[src/rtl/cpu_pkg.sv]
// Shared definitions for the accumulator CPU:
// opcodes, memory-op encoding and the data-memory FSM states.
package cpu_pkg;

  localparam logic [3:0] OP_STORE = 4'b0000;
  localparam logic [3:0] OP_ADD   = 4'b0001;
  localparam logic [3:0] OP_SUB   = 4'b0010;
  localparam logic [3:0] OP_AND   = 4'b0011;
  localparam logic [3:0] OP_OR    = 4'b0100;
  localparam logic [3:0] OP_XOR   = 4'b0101;
  localparam logic [3:0] OP_NAND  = 4'b0110;
  localparam logic [3:0] OP_NOR   = 4'b0111;
  localparam logic [3:0] OP_LOAD  = 4'b1000;
  localparam logic [3:0] OP_XNOR  = 4'b1001;
  localparam logic [3:0] OP_JMP   = 4'b1111;

  typedef enum logic [1:0] {
    MEM_NONE,
    MEM_RD,
    MEM_WR
  } mem_op_e;

  typedef enum logic [1:0] {
    ST_IDLE,
    ST_WAIT,
    ST_DONE
  } mem_state_e;

endpackage

[src/rtl/data_mem_resp_mem_array.sv]
// Single-port word RAM: clocked write, read port follows addr.
// No reset; contents survive a CPU reset.
module mem_array #(
  parameter int DW = 16,
  parameter int AW = 8
) (
  input  logic          clk,
  input  logic          we,
  input  logic [AW-1:0] addr,
  input  logic [DW-1:0] din,
  output logic [DW-1:0] dout
);

  logic [DW-1:0] mem [2**AW];

  always_ff @(posedge clk) begin
    if (we) mem[addr] <= din;
  end

  assign dout = mem[addr];

endmodule

[src/rtl/data_mem_resp.sv]
// Data-memory responder: accepts one request at a time, waits
// WAIT_CYC cycles, performs the access, then pulses ready.
module data_mem_resp
  import cpu_pkg::*;
#(
  parameter int DATA_W   = 16,
  parameter int ADDR_W   = 8,
  parameter int WAIT_CYC = 2
) (
  input  logic              clk,
  input  logic              rst,
  input  logic              req,
  input  logic              mReadFlag,
  input  logic              mWriteFlag,
  input  logic [ADDR_W-1:0] addr,
  input  logic [DATA_W-1:0] wdata,
  output logic [DATA_W-1:0] rdata,
  output logic              ready,
  output logic              busy,
  output logic              err
);

  localparam logic [3:0] WAIT_INIT = 4'(WAIT_CYC);

  mem_state_e        state_q;
  mem_op_e           op_q;
  logic [3:0]        cnt_q;
  logic [ADDR_W-1:0] addr_q;
  logic [DATA_W-1:0] wdata_q;
  logic [DATA_W-1:0] rdata_q;
  logic              ready_q;
  logic              busy_q;
  logic              err_q;

  logic              access;
  logic              mem_we;
  logic [DATA_W-1:0] mem_dout;

  assign access = (state_q == ST_WAIT) && (cnt_q == 4'd0);
  // Gate with rst so a reset coinciding with the access edge drops the write
  assign mem_we = access && (op_q == MEM_WR) && !rst;

  mem_array #(
    .DW (DATA_W),
    .AW (ADDR_W)
  ) u_mem (
    .clk  (clk),
    .we   (mem_we),
    .addr (addr_q),
    .din  (wdata_q),
    .dout (mem_dout)
  );

  always_ff @(posedge clk or posedge rst) begin
    if (rst) begin
      state_q <= ST_IDLE;
      op_q    <= MEM_NONE;
      cnt_q   <= 4'd0;
      addr_q  <= '0;
      wdata_q <= '0;
      rdata_q <= '0;
      ready_q <= 1'b0;
      busy_q  <= 1'b0;
      err_q   <= 1'b0;
    end else begin
      ready_q <= 1'b0;
      err_q   <= 1'b0;
      unique case (state_q)
        ST_IDLE: begin
          if (req && mReadFlag && mWriteFlag) begin
            err_q <= 1'b1;
          end else if (req && (mReadFlag ^ mWriteFlag)) begin
            addr_q  <= addr;
            wdata_q <= wdata;
            op_q    <= mReadFlag ? MEM_RD : MEM_WR;
            cnt_q   <= WAIT_INIT;
            busy_q  <= 1'b1;
            state_q <= ST_WAIT;
          end
        end
        ST_WAIT: begin
          if (cnt_q != 4'd0) begin
            cnt_q <= cnt_q - 4'd1;
          end else begin
            if (op_q == MEM_RD) rdata_q <= mem_dout;
            ready_q <= 1'b1;
            state_q <= ST_DONE;
          end
        end
        ST_DONE: begin
          busy_q  <= 1'b0;
          op_q    <= MEM_NONE;
          state_q <= ST_IDLE;
        end
        default: state_q <= ST_IDLE;
      endcase
    end
  end

  assign rdata = rdata_q;
  assign ready = ready_q;
  assign busy  = busy_q;
  assign err   = err_q;

endmodule

[config.mk]
export PLATFORM = ihp-sg13g2
export DESIGN_NAME = data_mem_resp
export DESIGN_NICKNAME = d
export VERILOG_FILES = /design/src/rtl/cpu_pkg.sv /design/src/rtl/data_mem_resp_mem_array.sv /design/src/rtl/data_mem_resp.sv
export SDC_FILE = /design/constraint.sdc
export NUM_CORES = 2
export LEC_CHECK = 0
export ABC_AREA = 1
export BUFFER_PORTS_ARGS = -buffer_cell sg13g2_buf_2
export CELL_PAD_IN_SITES_DETAIL_PLACEMENT = 0
export CELL_PAD_IN_SITES_GLOBAL_PLACEMENT = 1
export CORE_MARGIN = 20
export CORE_UTILIZATION = 56
export DETAILED_ROUTE_END_ITERATION = 6
export GPL_TIMING_DRIVEN = 0
export PLACE_DENSITY_LB_ADDON = 0.1
export SYNTH_ARGS = -nofsm -noshare
export SYNTH_HDL_FRONTEND = slang
export SYNTH_SLANG_ARGS = --single-unit
[constraint.sdc]
create_clock -name clk -period 2.35 [get_ports clk]
set_input_delay 0.235 -clock clk [delete_from_list [all_inputs] [get_ports clk]]
set_output_delay 0.235 -clock clk [all_outputs]
set_load 0.02 [all_outputs]
==> metrics <==
CTS Root Cell=buf_16; Crit Path Class=register to register; pin count of the biggest net entering global routing=17; clock buffer count from CTS=716; total gr overflow=0; r2r startpoint=addr_q[1]; worst endpoint data arrival time=3.39 ns; fraction of layout cells with a size suffix above 1=0.175; clk sinks=4147; max-fanout violation count=128; synthesized area=0.362 mm2; slowest cell delay on critical path=0.30 ns; WL/cell=74.9 um; die height=844 um; leakage=14800 nW; Starting Density=0.562; number of global-route vias before repair=179000; commonest non-fill, non-tap cells in the layout=nand2_1 (4457), o21ai_1 (4187), dfrbpq_1 (4144); Synth area leader=dfrbpq_1; Yosys reg bits=4147; ranking of synthesized cells by area=dfrbpq_1 (56%), o21ai_1 (10%), nand2_1 (9.3%), a22oi_1 (5.7%), buf_8 (4.5%); I/O Buffers=46; combined area of the multi-input logic cells=0.116 mm2; FMAX=0.342 GHz; DRC errors left=0; WL final=2060 mm; fin nets=26800; Slew Viols, Final=0; Slew @ Worst Pin=0.962 ns; Post-synth top flop=dfrbpq_1; via count=225000; CP Capture Type=register; Fill cells=28500; first-pass iteration count of the detailed router=6; Avg Cell Area, Syn=18.4 um2; synth warn=1; status=finished, violations left; relative slew slack=0.616; worst-skew pair later-pin latency=0.61 ns; initial drt markers=51100; Top cell by count, worst path=buf_16; die area=0.713 mm2; Worst EP required=2.82 ns; Final min period=2.92 ns; first-pass GRT wire length=2470 mm; Worst-path clk slew=0.03 ns; I/O Pins=48; grt peak-use layer=Metal2; final hold viol count=0; # Taps=0; Min-Delay Path Class=input port to register; CP startpoint=addr_q[1]; min-delay src=addr[3]; Metal4 usage=0.187; Reg area=0.203 mm2; Synth cell types=28; area grow syn2layout=28.8%; GRT Total Usage=0.352; fin cells=27500; period utilization=1.24; CTS H-Tree Depth=7; post-synthesis sequential area ratio=0.561; vias per inst=8.16; Final ANT Viol Nets=0; Power Density=604 mW/mm2; worst ir drop on vdd=39.2 mV; worst-path maximum fanout=8; commonest non-fill, non-tap cell in the layout=nand2_1; Gate Count Post-Synth=19700; CTS tree=built; Std-Cell Rows=212; final-report setup violation count=454; CP Launch Type=register; DP Cell Count=25700; critical-path cell list=buf_8, nand2_2, inv_2, buf_8, buf_16, buf_16, buf_16, buf_16, buf_1, a22oi_1, a21oi_1, nor2_1, nand2_1, nand2_1, nand2_2, nor2_2, nand3_1, nor2b_2, nor2_1; GRT Metal2 Usage=0.612; Placer Congestion=0.685; clock skew=0.0452 ns; unrepaired setup endpoints after global routing=yes; worst setup margin=-0.574 ns; antenna violations before repair=297; HPWL after DPL=1630 mm; Chip Width=844 um; slowest CP cell=buf_1; fin util=0.724; Metal3 usage=0.560; failing checks=fanout limit, setup timing; Max-cap violations=0; Core ar.=0.644 mm2; Yosys top cell area share=0.561; CTS Buffer Depth=5; Fin Hold WS=0.216 ns
==> cell usage after synthesis (8+ instances only) <==
library cell     n
nor2_1         783
buf_8          697
buf_16         326
dfrbpq_1      4147
buf_1          495
nand2_1       4620
a22oi_1       1906
nand3_1         38
and2_2          10
o21ai_1       4187
a21oi_1       1032
buf_4          527
and2_1           8
a21o_1          10
nand2b_1        16
buf_2          163
nor2b_1         13
inv_2           12
inv_1          112
nor3_1          17
nand2_2        523
==> path summary, 6_finish.rpt <==
kind                                     end  slack (ns)  cells past startpoint
max reg2reg                        rdata[10]       -0.57                     19
min in group asynchronous        wdata_q[14]        0.42                      3
min                                addr_q[3]        0.22                      3
max in group asynchronous           cnt_q[0]        0.62                      7
max                                rdata[10]       -0.57                     19
min reg2reg                u_mem.mem[214][5]        0.29                      2
==> final cells by class <==
class / instances / area share
Inverter: 126 / 0.00165
Tie cell: 4096 / 0.0638
Sequential cell: 4147 / 0.436
Antenna cell: 735 / 0.00858
Buffer: 2205 / 0.103
Clock buffer: 724 / 0.0704
Multi-Input combinational cell: 13200 / 0.250
Timing Repair Buffer: 2325 / 0.0675
==> critical path: cells and delay by family, from the launching register on <==
family	cells	cell delay, ns
simple gates	9	1.44
buf+inv	8	0.86
compound gates	2	0.26
flops	1	0.18
==> sequential cells by signal, summed over array words and instances, names as in the netlist <==
signal	flops
busy	1
cnt_q	4
addr_q	8
err	1
ready	1
wdata_q	16
rdata	16
op_q	2
u_mem.mem	4096
state_q	2
==> metal layers <==
metal / wire [um] / vias to the layer above
Metal1: - / 81900
Metal2: 589000 / 102000
Metal3: 807000 / 30400
Metal4: 471000 / 10300
Metal5: 195000 / -
==> what timing repair did <==
item,in CTS,in global routing
setup buffers,159,173
endpoints found under the hold margin,29,0
pin swaps,167,320
endpoints found under the setup margin,4050,2596
resized for setup,1655,1148
gates cloned,0,0
hold buffers,39,0
==> power breakdown <==
group / switching [mW] / internal (mW) / total [mW]
clock: 24.3 / 44.9 / 69.2
combinational: 90.8 / 24.1 / 115
sequential: 0.569 / 97.1 / 97.7
total: 116 / 166 / 282
==> logic make-up after synthesis <==
group                  count (synthesis)  share of synthesized area
AO/OA/AOI/OAI                       7135                      0.188
AND/OR/NAND/NOR                     6036                      0.127
flip-flops                          4147                      0.561
buffers and inverters               2334                      0.123
multiplexers                           3                   0.000150
other                                  1                  0.0000200
==> per-stage QoR <==
step / setup WS, ns / power (mW) / setup TNS [ns] / area (um2)
global placement: -1.79 / 171 / -112.64 / 392000
global route: -0.485 / 271 / -7.35 / 464000
floorplan: 0.908 / 118 / 0 / 392000
detailed placement: -3.69 / 188 / -4100.02 / 408000
CTS: -0.548 / 263 / -337.41 / 454000
finish: -0.574 / 282 / -22.63 / 466000
Note: power is estimated with default switching activity, not from simulation.
